## src/rtl/alu_pkg.sv

```systemverilog
// Shared definitions for the ALU issue path: control codes, ALU op encodings,
// issue-stage state encoding and a small helper used when capturing flags.
package alu_pkg;

  localparam logic [3:0] CTL_AND = 4'b0000;
  localparam logic [3:0] CTL_OR  = 4'b0001;
  localparam logic [3:0] CTL_ADD = 4'b0010;
  localparam logic [3:0] CTL_SUB = 4'b0110;
  localparam logic [3:0] CTL_SLT = 4'b0111;
  localparam logic [3:0] CTL_NOR = 4'b1100;

  typedef enum logic [1:0] {
    OP_AND = 2'b00,
    OP_OR  = 2'b01,
    OP_ADD = 2'b10,
    OP_SLT = 2'b11
  } alu_op_e;

  typedef enum logic [1:0] {
    ST_IDLE = 2'b00,
    ST_EXEC = 2'b01,
    ST_DONE = 2'b10
  } state_e;

  // Only the adder ops (ADD, SUB) report a meaningful overflow; SLT reuses the adder but not its flag.
  function automatic logic op_has_overflow(input logic [1:0] op);
    return (op == OP_ADD);
  endfunction

endpackage

```

## src/rtl/alu_ctl_decode.sv

```systemverilog
// Combinational decode of a 4-bit ALU control code into ALU steering signals,
// flagging every code outside the supported set as illegal.
module alu_ctl_decode
  import alu_pkg::*;
(
  input  logic [3:0] i_ctl,
  output logic       o_ainvert,
  output logic       o_bnegate,
  output logic [1:0] o_op,
  output logic       o_illegal
);

  // Table decode; anything not listed is illegal and leaves the controls at AND/0.
  always_comb begin
    o_ainvert = 1'b0;
    o_bnegate = 1'b0;
    o_op      = OP_AND;
    o_illegal = 1'b0;
    case (i_ctl)
      CTL_AND: o_op = OP_AND;
      CTL_OR:  o_op = OP_OR;
      CTL_ADD: o_op = OP_ADD;
      CTL_SUB: begin
        o_bnegate = 1'b1;
        o_op      = OP_ADD;
      end
      CTL_SLT: begin
        o_bnegate = 1'b1;
        o_op      = OP_SLT;
      end
      CTL_NOR: begin
        o_ainvert = 1'b1;
        o_bnegate = 1'b1;
        o_op      = OP_AND;
      end
      default: o_illegal = 1'b1;
    endcase
  end

endmodule

```

## src/rtl/alu_issue_stage.sv

```systemverilog
// Issue stage for an external combinational ALU: accepts one request in IDLE,
// drives registered ALU controls for one EXEC cycle, then holds the result in DONE.
module alu_issue_stage
  import alu_pkg::*;
#(
  parameter int WIDTH = 32
) (
  input  logic             clk,
  input  logic             rst_n,
  input  logic             in_valid,
  output logic             in_ready,
  input  logic [WIDTH-1:0] in_a,
  input  logic [WIDTH-1:0] in_b,
  input  logic [3:0]       in_ctl,
  output logic [WIDTH-1:0] alu_in1,
  output logic [WIDTH-1:0] alu_in2,
  output logic             alu_ainvert,
  output logic             alu_bnegate,
  output logic [1:0]       alu_op,
  input  logic [WIDTH-1:0] alu_result,
  input  logic             alu_overflow,
  input  logic             alu_zero,
  output logic             out_valid,
  input  logic             out_ready,
  output logic [WIDTH-1:0] out_result,
  output logic             out_overflow,
  output logic             out_zero,
  output logic             out_illegal
);

  state_e           r_state;
  logic             r_in_ready;
  logic [WIDTH-1:0] r_alu_in1;
  logic [WIDTH-1:0] r_alu_in2;
  logic             r_alu_ainvert;
  logic             r_alu_bnegate;
  logic [1:0]       r_alu_op;
  logic             r_out_valid;
  logic [WIDTH-1:0] r_out_result;
  logic             r_out_overflow;
  logic             r_out_zero;
  logic             r_out_illegal;

  logic             w_ainvert;
  logic             w_bnegate;
  logic [1:0]       w_op;
  logic             w_illegal;

  alu_ctl_decode u_decode (
    .i_ctl     (in_ctl),
    .o_ainvert (w_ainvert),
    .o_bnegate (w_bnegate),
    .o_op      (w_op),
    .o_illegal (w_illegal)
  );

  // Issue FSM; ALU controls only change on acceptance so they stay quiet outside EXEC.
  always_ff @(posedge clk or negedge rst_n) begin
    if (!rst_n) begin
      r_state        <= ST_IDLE;
      r_in_ready     <= 1'b1;
      r_alu_in1      <= {WIDTH{1'b0}};
      r_alu_in2      <= {WIDTH{1'b0}};
      r_alu_ainvert  <= 1'b0;
      r_alu_bnegate  <= 1'b0;
      r_alu_op       <= 2'b00;
      r_out_valid    <= 1'b0;
      r_out_result   <= {WIDTH{1'b0}};
      r_out_overflow <= 1'b0;
      r_out_zero     <= 1'b0;
      r_out_illegal  <= 1'b0;
    end else begin
      case (r_state)
        ST_IDLE: begin
          if (in_valid) begin
            r_in_ready <= 1'b0;
            if (w_illegal) begin
              r_out_result   <= {WIDTH{1'b0}};
              r_out_overflow <= 1'b0;
              r_out_zero     <= 1'b0;
              r_out_illegal  <= 1'b1;
              r_out_valid    <= 1'b1;
              r_state        <= ST_DONE;
            end else begin
              r_alu_in1     <= in_a;
              r_alu_in2     <= in_b;
              r_alu_ainvert <= w_ainvert;
              r_alu_bnegate <= w_bnegate;
              r_alu_op      <= w_op;
              r_state       <= ST_EXEC;
            end
          end
        end
        ST_EXEC: begin
          r_out_result   <= alu_result;
          r_out_zero     <= alu_zero;
          r_out_overflow <= op_has_overflow(r_alu_op) & alu_overflow;
          r_out_illegal  <= 1'b0;
          r_out_valid    <= 1'b1;
          r_state        <= ST_DONE;
        end
        ST_DONE: begin
          if (out_ready) begin
            r_out_valid <= 1'b0;
            r_in_ready  <= 1'b1;
            r_state     <= ST_IDLE;
          end
        end
        default: begin
          r_out_valid <= 1'b0;
          r_in_ready  <= 1'b1;
          r_state     <= ST_IDLE;
        end
      endcase
    end
  end

  assign in_ready     = r_in_ready;
  assign alu_in1      = r_alu_in1;
  assign alu_in2      = r_alu_in2;
  assign alu_ainvert  = r_alu_ainvert;
  assign alu_bnegate  = r_alu_bnegate;
  assign alu_op       = r_alu_op;
  assign out_valid    = r_out_valid;
  assign out_result   = r_out_result;
  assign out_overflow = r_out_overflow;
  assign out_zero     = r_out_zero;
  assign out_illegal  = r_out_illegal;

endmodule

```

## config.mk

```make
export PLATFORM = ihp-sg13g2
export DESIGN_NAME = alu_issue_stage
export DESIGN_NICKNAME = d
export VERILOG_FILES = /design/src/rtl/alu_pkg.sv /design/src/rtl/alu_ctl_decode.sv /design/src/rtl/alu_issue_stage.sv
export SDC_FILE = /design/constraint.sdc
export NUM_CORES = 1
export LEC_CHECK = 0
export ABC_AREA = 1
export BUFFER_PORTS_ARGS = -buffer_cell sg13g2_buf_2
export CORE_MARGIN = 25
export CORE_UTILIZATION = 49
export CTS_CLUSTER_DIAMETER = 40
export DETAILED_ROUTE_END_ITERATION = 6
export GPL_TIMING_DRIVEN = 0
export PLACE_DENSITY = 0.81
export SETUP_SLACK_MARGIN = 0.15
export SYNTH_ARGS = -nofsm -noshare
export SYNTH_HDL_FRONTEND = slang
export SYNTH_SLANG_ARGS = --single-unit
```

## constraint.sdc

```tcl
create_clock -name clk -period 1.1 [get_ports clk]
set_input_delay 0.165 -clock clk [delete_from_list [all_inputs] [get_ports clk]]
set_output_delay 0.165 -clock clk [all_outputs]
set_load 0.02 [all_outputs]
```

==> impl_metrics.tcl, run 1 <==
set metrics [dict create \
    syn_area_um2 8530 \
    placed_cell_area_um2 10700 \
    worstMarginPinSlew_ps 248 \
    r2r_end "alu_in1[26]$_DFFE_PN0P_" \
    rsz0062_at_grt "yes" \
    clk_latency_ps 340 \
    cts.sinks 107 \
    finalCritPeriodShare_pct 99.8 \
    placementRows 34 \
    crit_path_end_kind "register" \
    taps 0 \
    vias_per_cell 5.46 \
    synth-compound-area-share_pct 7.48 \
    overflow 0 \
    ys_seq_area_share_pct 61.4 \
    final_max_slew_viol_count 0 \
    crit_fanout 8 \
    grt_max_degree 17 \
    powerDensity_nw_per_um2 1110 \
    clkTransAtPathRegs_ps 40 \
    multi_input_area_um2 2450 \
    nets 960 \
    synth_fp_nets 577 \
    stdcell_count 857 \
    wl_metal2_um 15300 \
    die_h_um 182 \
    status "finished, violations left" \
    start_util_pct 50.5 \
    synth-xor-area-share_pct 0 \
    min_to "alu_in1[29]$_DFFE_PN0P_" \
    synthFlopType "dfrbpq_1" \
    post-route-util_pct 82.1 \
    hold_viol_final 0 \
    r2r_start "r_state[0]$_DFFE_PN0P_" \
    htreeDepth 4 \
    diodes 0 \
    dr_total_vias 4682 \
    synth_simple_gate_area_share_pct 20.4 \
    ys_warn_count 1 \
    hp-start "in_a[29]" \
    gp_congestion 0.580 \
    drc 0 \
    grt_pass1_vias 4470 \
    power_w 0.0154 \
    relSlewSlack_pct 90.1 \
    maxCapViolations 0 \
    area_growth_pct 62.6 \
    dp_cells 720 \
    synth-seq-cells 107 \
    regArea_um2 5250 \
    setup_viol 0 \
    rr_worst_depth 9 \
    ir_drop_mv 46.8 \
    synth_comb_area_leader "simple AND/OR/NAND/NOR gates" \
    hold_depth 3 \
    fin_skew_ps 4.39 \
    final_area_um2 13900 \
    core_um2 16900 \
    tritoncts "built" \
    setup.worst_path.start "r_state[0]$_DFFE_PN0P_" \
    period_minus_slack_ps 1100 \
    drv_fanout 1 \
    grt_pass1_wl_um 36300 \
    cts_buffers 17 \
    antenna_found_initial 0 \
    drt_iter0_drc 382 \
    tns_ps 0 \
    wirelength_um 26200 \
    hpwl_um 17400 \
    syn_avg_cell_area_um2 18.1 \
    p_leak_nw 356 \
    num_io_pins 211 \
    crit_type "register to register" \
    violations "fanout limit" \
    dieArea_um2 33100 \
    critPathLaunchType "register" \
    drive_above_1_share_pct 44.7 \
    fp.dieW_um 182 \
    io_buffer_count 210 \
    gr-usage-all-layers_pct 10.1 \
    cts_root_buf "buf_4" \
    fill_cells 563 \
    hp-class "primary input to register" \
    fmax_mhz 911 \
    ant_nets 0 \
    required_ps 1300 \
    syn_inst 471 \
    clockBufferDepth 2 \
    ys_types 20 \
    synth_mux_area_share_pct 0 \
    cp.arrival_ps 1300 \
    wl_metal4_um 1040 \
    r2r_slack_ps 2 \
    wl_per_cell_um 30.5 \
    first_pass_iters 4 \
    wl_metal3_um 9790 \
]
-- through the flow --
step | hold slack, ps | worst slack (ps)
floorplan | 262 | 229
global placement | 275 | -593
detailed placement | 278 | -566
CTS | 0.272 | 19.5
global route | 1.23 | -85.1
finish | 20.5 | 2.49
-- registers in the layout (all words and copies together) (netlist names) --
signal	count
out_zero	1
out_result	32
alu_in1	32
out_valid	1
alu_op	2
r_state	2
out_illegal	1
alu_bnegate	1
alu_in2	32
out_overflow	1
in_ready	1
alu_ainvert	1
-- logic make-up (layout without fill, tap and decap cells) --
logic type / Yosys count / in the layout
simple gates: 200 / 200
flops: 107 / 107
buf+inv: 94 / 480
compound gates: 70 / 70
-- worst max-delay path, cell delays in order, from the launching register on --
cell and delay, ps:
dfrbpq_2 200, nor2_2 70, and2_1 110, nand2_2 80
buf_2 100, buf_8 80, buf_16 80, buf_16 70
buf_16 70, o21ai_1 110
-- area by class of cell --
type	instances	area share [%]
flip-flops and latches	107	37.8
repair buffers	364	33.7
clock inverters	5	0.196
multi-input cells	270	17.7
plain buffers	22	4.82
clock buffers	17	2.82
inverters	72	2.97
-- per-layer routing --
| layer | up-vias | part of all wire [%] | GRT usage [%] |
|---|---|---|---|
| Metal1 | 2290 | - | - |
| Metal2 | 2232 | 59 | 28.8 |
| Metal3 | 160 | 37 | 13.1 |
| Metal4 | 0 | 4.0 | 0.202 |
| Metal5 | - | 0 | 0 |
-- report_power, final --
part	internal, W	switching (W)
registers	0.00738	0.000637
logic	0.00258	0.00273
clock network	0.00111	0.000962
-- synthesized netlist by cell type (3+ instances only) --
cell type | count | area (µm²)
o21ai_1 | 68 | 617
dfrbpq_1 | 107 | 5240
nand2_1 | 112 | 813
nor3_1 | 3 | 27.2
buf_1 | 3 | 21.8
buf_4 | 3 | 43.5
nand2_2 | 72 | 784
buf_8 | 13 | 307
inv_1 | 69 | 376
nor2_2 | 3 | 32.7
nor2_1 | 4 | 29.0
buf_16 | 3 | 136
-- how the worst max path moves through the flow --
stage,end,slack [ps],cells past startpoint
2_1_floorplan,alu_op[0]$_DFFE_PN0P_,230,6
3_3_place_gp,alu_in1[9]$_DFFE_PN0P_,-590,1
3_5_place_dp,alu_in2[19]$_DFFE_PN0P_,-570,12
4_1_cts,alu_in2[25]$_DFFE_PN0P_,20,8
5_1_grt,alu_in1[26]$_DFFE_PN0P_,-90,9
6_report,alu_in1[26]$_DFFE_PN0P_,2,9
-- timing repair --
action | in CTS | in global routing
gates resized for setup | 91 | 37
hold buffers | 82 | 11
cloned | 0 | 0
setup endpoints to repair | 119 | 105
setup buffers | 6 | 16
pin swaps | 9 | 9
hold endpoints to repair | 82 | 11
-- layout by cell type, fill, tap and decap left out, types with 3 or more instances in the layout --
master	count
buf_2	220
buf_8	28
o21ai_1	68
buf_16	28
inv_1	72
nand2_2	88
nor2_1	3
inv_4	3
nor2_2	4
buf_1	27
dfrbpq_1	105
buf_4	7
nand2_1	96
dlygate4sd3_1	93
Power figures use the tool's default switching activity.
==> run 2: changes to the inputs <==
- GPL_TIMING_DRIVEN: 0 -> default
- clock period: 1.1 -> 1.03 ns (I/O delays scaled with it)
==> impl_metrics.tcl, run 2 (synthesis results as in run 1) <==
set metrics [dict create \
    setup_viol 0 \
    period_minus_slack_ps 1000 \
    stdcell_count 863 \
    placementRows 34 \
    maxCapViolations 0 \
    power_w 0.0158 \
    wl_metal2_um 14200 \
    p_sw_share_pct 27.9 \
    taps 0 \
    p_leak_nw 375 \
    num_io_pins 211 \
    hpwl_um 16600 \
    r2r_end "alu_in1[13]$_DFFE_PN0P_" \
    cts_buffers 17 \
    wl_metal3_um 9500 \
    clockBufferDepth 2 \
    wirelength_um 24800 \
    critPathLaunchType "register" \
    diodes 0 \
    crit_type "register to register" \
    wl_metal4_um 1110 \
    hp-class "primary input to register" \
    finalWorstSetupSlack_ps 28.8 \
    tritoncts "built" \
    p_int_w 0.0114 \
    tns_ps 0 \
    p_switching_w 0.00439 \
    clkTransAtPathRegs_ps 40 \
    core_um2 16900 \
    drc 0 \
    violations "fanout limit" \
    final_max_slew_viol_count 0 \
    clkPwrFrac_pct 13.7 \
    drt_iter0_drc 245 \
    die_h_um 182 \
    powerDensity_nw_per_um2 1170 \
    start_util_pct 50.5 \
    cts_root_buf "buf_4" \
    min_to "alu_in1[28]$_DFFE_PN0P_" \
    fin_skew_ps 2.45 \
    grt_max_degree 17 \
    power_frac_seq_pct 54.2 \
    cp.arrival_ps 1180 \
    hold_depth 3 \
    worstMarginPinSlew_ps 207 \
    drive_above_1_share_pct 43.8 \
    rsz0062_at_grt "yes" \
    overflow 0 \
    finalCritPeriodShare_pct 97.2 \
    fmax_mhz 999 \
    status "finished, violations left" \
    relSlewSlack_pct 91.7 \
    first_pass_iters 4 \
    fp.dieW_um 182 \
    hp-start "in_a[28]" \
    ir_drop_mv 53.0 \
    antenna_found_initial 0 \
    cts.sinks 107 \
    io_buffer_count 210 \
    crit_fanout 8 \
    rr_worst_depth 6 \
    dieArea_um2 33100 \
    area_growth_pct 58.2 \
    dr_total_vias 4542 \
    place_ws_ps -104 \
    htreeDepth 4 \
    gr-usage-all-layers_pct 9.70 \
    post-route-util_pct 79.9 \
    final_cell_mix "224 x buf_2, 103 x dfrbpq_1, 102 x nand2_1" \
    drv_fanout 1 \
    clk_latency_ps 330 \
    dp_cells 730 \
    r2r_start "r_state[0]$_DFFE_PN0P_" \
    final_common_cell "buf_2" \
    p_comb_share_pct 32.1 \
    grt_pass1_wl_um 35800 \
    gp_congestion 0.581 \
    vias_per_cell 5.26 \
    r2r_slack_ps 30 \
    hold_viol_final 0 \
    crit_path_end_kind "register" \
    ant_nets 0 \
    grt_pass1_vias 4674 \
    wl_per_cell_um 28.8 \
    required_ps 1210 \
    nets 966 \
]
run 2: changes by cell type in the layout (fill, tap and decap cells not counted), sizes merged:
| cell | before | now |
|---|---|---|
| buf | 310 | 312 |
| dlygate4sd3 | 93 | 97 |
run 2: metrics by stage:
step                cell area (µm²)  hold WS, ps
floorplan                      8530          252
global placement              10700          275
detailed placement            10700          277
CTS                           13100        -2.79
global route                  13500        0.422
finish                        13500         15.5
run 2: power groups by stage:
stage	registers, W	clock network [W]	logic [W]
CTS	0.00848	0.00221	0.00478
finish	0.00855	0.00217	0.00506
global placement	0.00848	0	0.00417
global route	0.00867	0.00235	0.00546
detailed placement	0.00852	0	0.00427
floorplan	0.00933	0	0.00157
run 2: how the worst max path moves through the flow:
stage | from | end | cells after the start
global placement | in_ctl[2] | alu_in1[24]$_DFFE_PN0P_ | 10
global route | r_state[0]$_DFFE_PN0P_ | alu_in1[13]$_DFFE_PN0P_ | 6
finish | r_state[0]$_DFFE_PN0P_ | alu_in1[13]$_DFFE_PN0P_ | 6
detailed placement | in_ctl[2] | alu_in1[26]$_DFFE_PN0P_ | 10
floorplan | r_state[0]$_DFFE_PN0P_ | alu_op[0]$_DFFE_PN0P_ | 6
CTS | r_state[1]$_DFFE_PN0P_ | alu_in2[25]$_DFFE_PN0P_ | 7
run 2: repair_timing:
item                       4_1_cts  5_1_grt
hold buffers                    94        3
gates resized for setup         43       41
hold endpoints to repair        95        3
setup endpoints to repair      101      110
pin swaps                        6       11
setup buffers                    9        5
run 2: layer usage:
layer	GRT usage, %	part of all wire (%)
Metal4	0.538	4.5
Metal3	13.2	38
Metal2	26.7	57
Metal5	0	0
run 2: cell type report:
type	instances	area, µm²
clock buffer	17	392
inverter	72	415
timing repair buffer	392	4980
multi-input combinational	270	2440
clock inverter	5	27.2
fill	564	3400
sequential	107	5250
run 2: worst max-delay path: stages (launching register included):
cell      delay [ps]
dfrbpq_2         190
nor2_2            60
and2_1           110
nand2_2          100
buf_4            120
buf_2            110
o21ai_1          150
==> run 3: changes to the inputs <==
- CORE_UTILIZATION: 49 -> 53
- PLACE_DENSITY: 0.81 -> 0.87
- clock period: 1.03 -> 1.3 ns (I/O delays scaled with it)
==> impl_metrics.tcl, run 3 (synthesis results as in run 1) <==
set metrics [dict create \
    placementRows 33 \
    crit_fanout 8 \
    crit_family "simple AND/OR/NAND/NOR gates" \
    ant_nets 0 \
    wl_per_cell_um 26.9 \
    dr_total_vias 3871 \
    vias_per_cell 5.21 \
    fin_skew_ps 6.44 \
    crit_type "register to register" \
    htreeDepth 4 \
    hp-start "alu_result[31]" \
    drv_fanout 1 \
    relSlewSlack_pct 90.6 \
    start_util_pct 54.2 \
    r2r_start "r_state[0]$_DFFE_PN0P_" \
    clkTransAtPathRegs_ps 40 \
    drt_iter0_drc 262 \
    clockBufferDepth 2 \
    cts_root_buf "buf_4" \
    maxCapViolations 0 \
    final_cell_mix "225 x buf_2, 112 x nand2_1, 107 x dfrbpq_1" \
    tritoncts "built" \
    clk_latency_ps 330 \
    required_ps 1510 \
    hold_viol_final 0 \
    nets 846 \
    hp-class "primary input to register" \
    drc 0 \
    area_growth_pct 28.4 \
    worstMarginPinSlew_ps 236 \
    cp_cell_sequence "nor2_2 > and2_1 > nand2_2 > buf_8 > buf_2 > buf_1 > nand2_1 > o21ai_1" \
    violations "fanout limit" \
    io_buffer_count 210 \
    final_max_slew_viol_count 0 \
    taps 0 \
    die_h_um 177 \
    p_leak_nw 381 \
    critPathLaunchType "register" \
    place_ws_ps 40.5 \
    critical-path-slowest-cell "dfrbpq_1" \
    cts_buffers 17 \
    drive_above_1_share_pct 44.4 \
    core_um2 15700 \
    tns_ps 0 \
    diodes 0 \
    stdcell_count 743 \
    p_switching_w 0.00321 \
    crit_path_end_kind "register" \
    ir_drop_mv 22.3 \
    first_pass_iters 4 \
    final_common_cell "buf_2" \
    clkPwrFrac_pct 14.5 \
    num_io_pins 211 \
    finalWorstSetupSlack_ps 236 \
    setup_viol 0 \
    p_sw_share_pct 27.5 \
    fmax_mhz 940 \
    setup.worst_path.start "r_state[0]$_DFFE_PN0P_" \
    hpwl_um 17100 \
    rsz0062_at_grt "yes" \
    fp.dieW_um 177 \
    dp_cells 720 \
    cp.arrival_ps 1270 \
    grt_max_degree 17 \
    power_frac_seq_pct 57.7 \
    cp.buffers_inverters 3 \
    p_int_w 0.00845 \
    grt_pass1_wl_um 29600 \
    wirelength_um 20000 \
    period_minus_slack_ps 1060 \
    powerDensity_nw_per_um2 1060 \
    finalCritPeriodShare_pct 81.9 \
    antenna_found_initial 0 \
    p_comb_share_pct 27.8 \
    fill_cells 737 \
    grt_pass1_vias 4106 \
    gr-usage-all-layers_pct 8.53 \
    gp_congestion 0.601 \
    status "finished, violations left" \
    cts.sinks 107 \
    post-cts-setup-buffer-count 0 \
    overflow 0 \
    dieArea_um2 31300 \
    critPathMaxStageDelay_ps 200 \
]
run 3: cell count changes in the layout (fill, tap and decap cells not counted), moves of 5 or more:
cell / delta
buf_1: +5
buf_16: -13
buf_4: -5
buf_8: -12
dlygate4sd3_1: -96
nand2_1: +10
nand2_2: -10
run 3: what timing repair did:
action                                  4_1_cts  5_1_grt
hold buffers                                  0        1
endpoints found under the setup margin        0        6
resized for setup                             0        2
hold endpoints to repair                      0        1
run 3: area by class of cell:
| type | count | area [µm²] | share of cell area (%) |
|---|---|---|---|
| multi-input cells | 270 | 2380 | 21.8 |
| repair buffers | 272 | 2510 | 22.9 |
| flip-flops and latches | 107 | 5240 | 47.8 |
| clock inverters | 5 | 27.2 | 0.248 |
| inverters | 72 | 405 | 3.69 |
| clock buffers | 17 | 392 | 3.58 |
run 3: power by group through the flow:
stage | registers, W | clock network [W] | logic (W)
2_1_floorplan | 0.00739 | 0 | 0.00124
3_3_place_gp | 0.00672 | 0 | 0.00317
3_5_place_dp | 0.00677 | 0 | 0.00328
4_1_cts | 0.00673 | 0.00173 | 0.00328
5_1_grt | 0.00684 | 0.00184 | 0.00353
6_report | 0.00672 | 0.00170 | 0.00324
run 3: worst paths after layout:
kind	end	slack (ps)	depth (start not counted)
max	alu_in2[21]$_DFFE_PN0P_	240	8
min	out_result[31]$_DFFE_PN0P_	30	3
max reg2reg	alu_in2[21]$_DFFE_PN0P_	240	8
min reg2reg	out_result[15]$_DFFE_PN0P_	290	2
max in group asynchronous	out_result[27]$_DFFE_PN0P_	700	4
min in group asynchronous	out_result[31]$_DFFE_PN0P_	130	1
run 3: per-stage QoR:
step / instance area (µm²) / power (W) / hold WS [ps] / utilization, %
floorplan: 8530 / 0.00863 / 292 / -
global placement: 10500 / 0.00989 / 275 / 66.8
detailed placement: 10500 / 0.0100 / 278 / 66.8
CTS: 10900 / 0.0117 / 15.5 / 69.5
global route: 11000 / 0.0122 / 2.33 / 69.6
finish: 11000 / 0.0117 / 29.5 / 69.6
run 3: worst min-delay path, stage by stage:
cell     delay, ps
buf_2           60
nand2_1         30
nand2_1         40
run 3: layer usage:
metal | vias up | wire length (µm) | part of all wire (%) | track usage, %
Metal1 | 2057 | - | - | -
Metal2 | 1760 | 11600 | 58 | 22.7
Metal3 | 54 | 8190 | 41 | 12.6
Metal4 | 0 | 239 | 1.2 | 0
Metal5 | - | 0 | 0 | 0
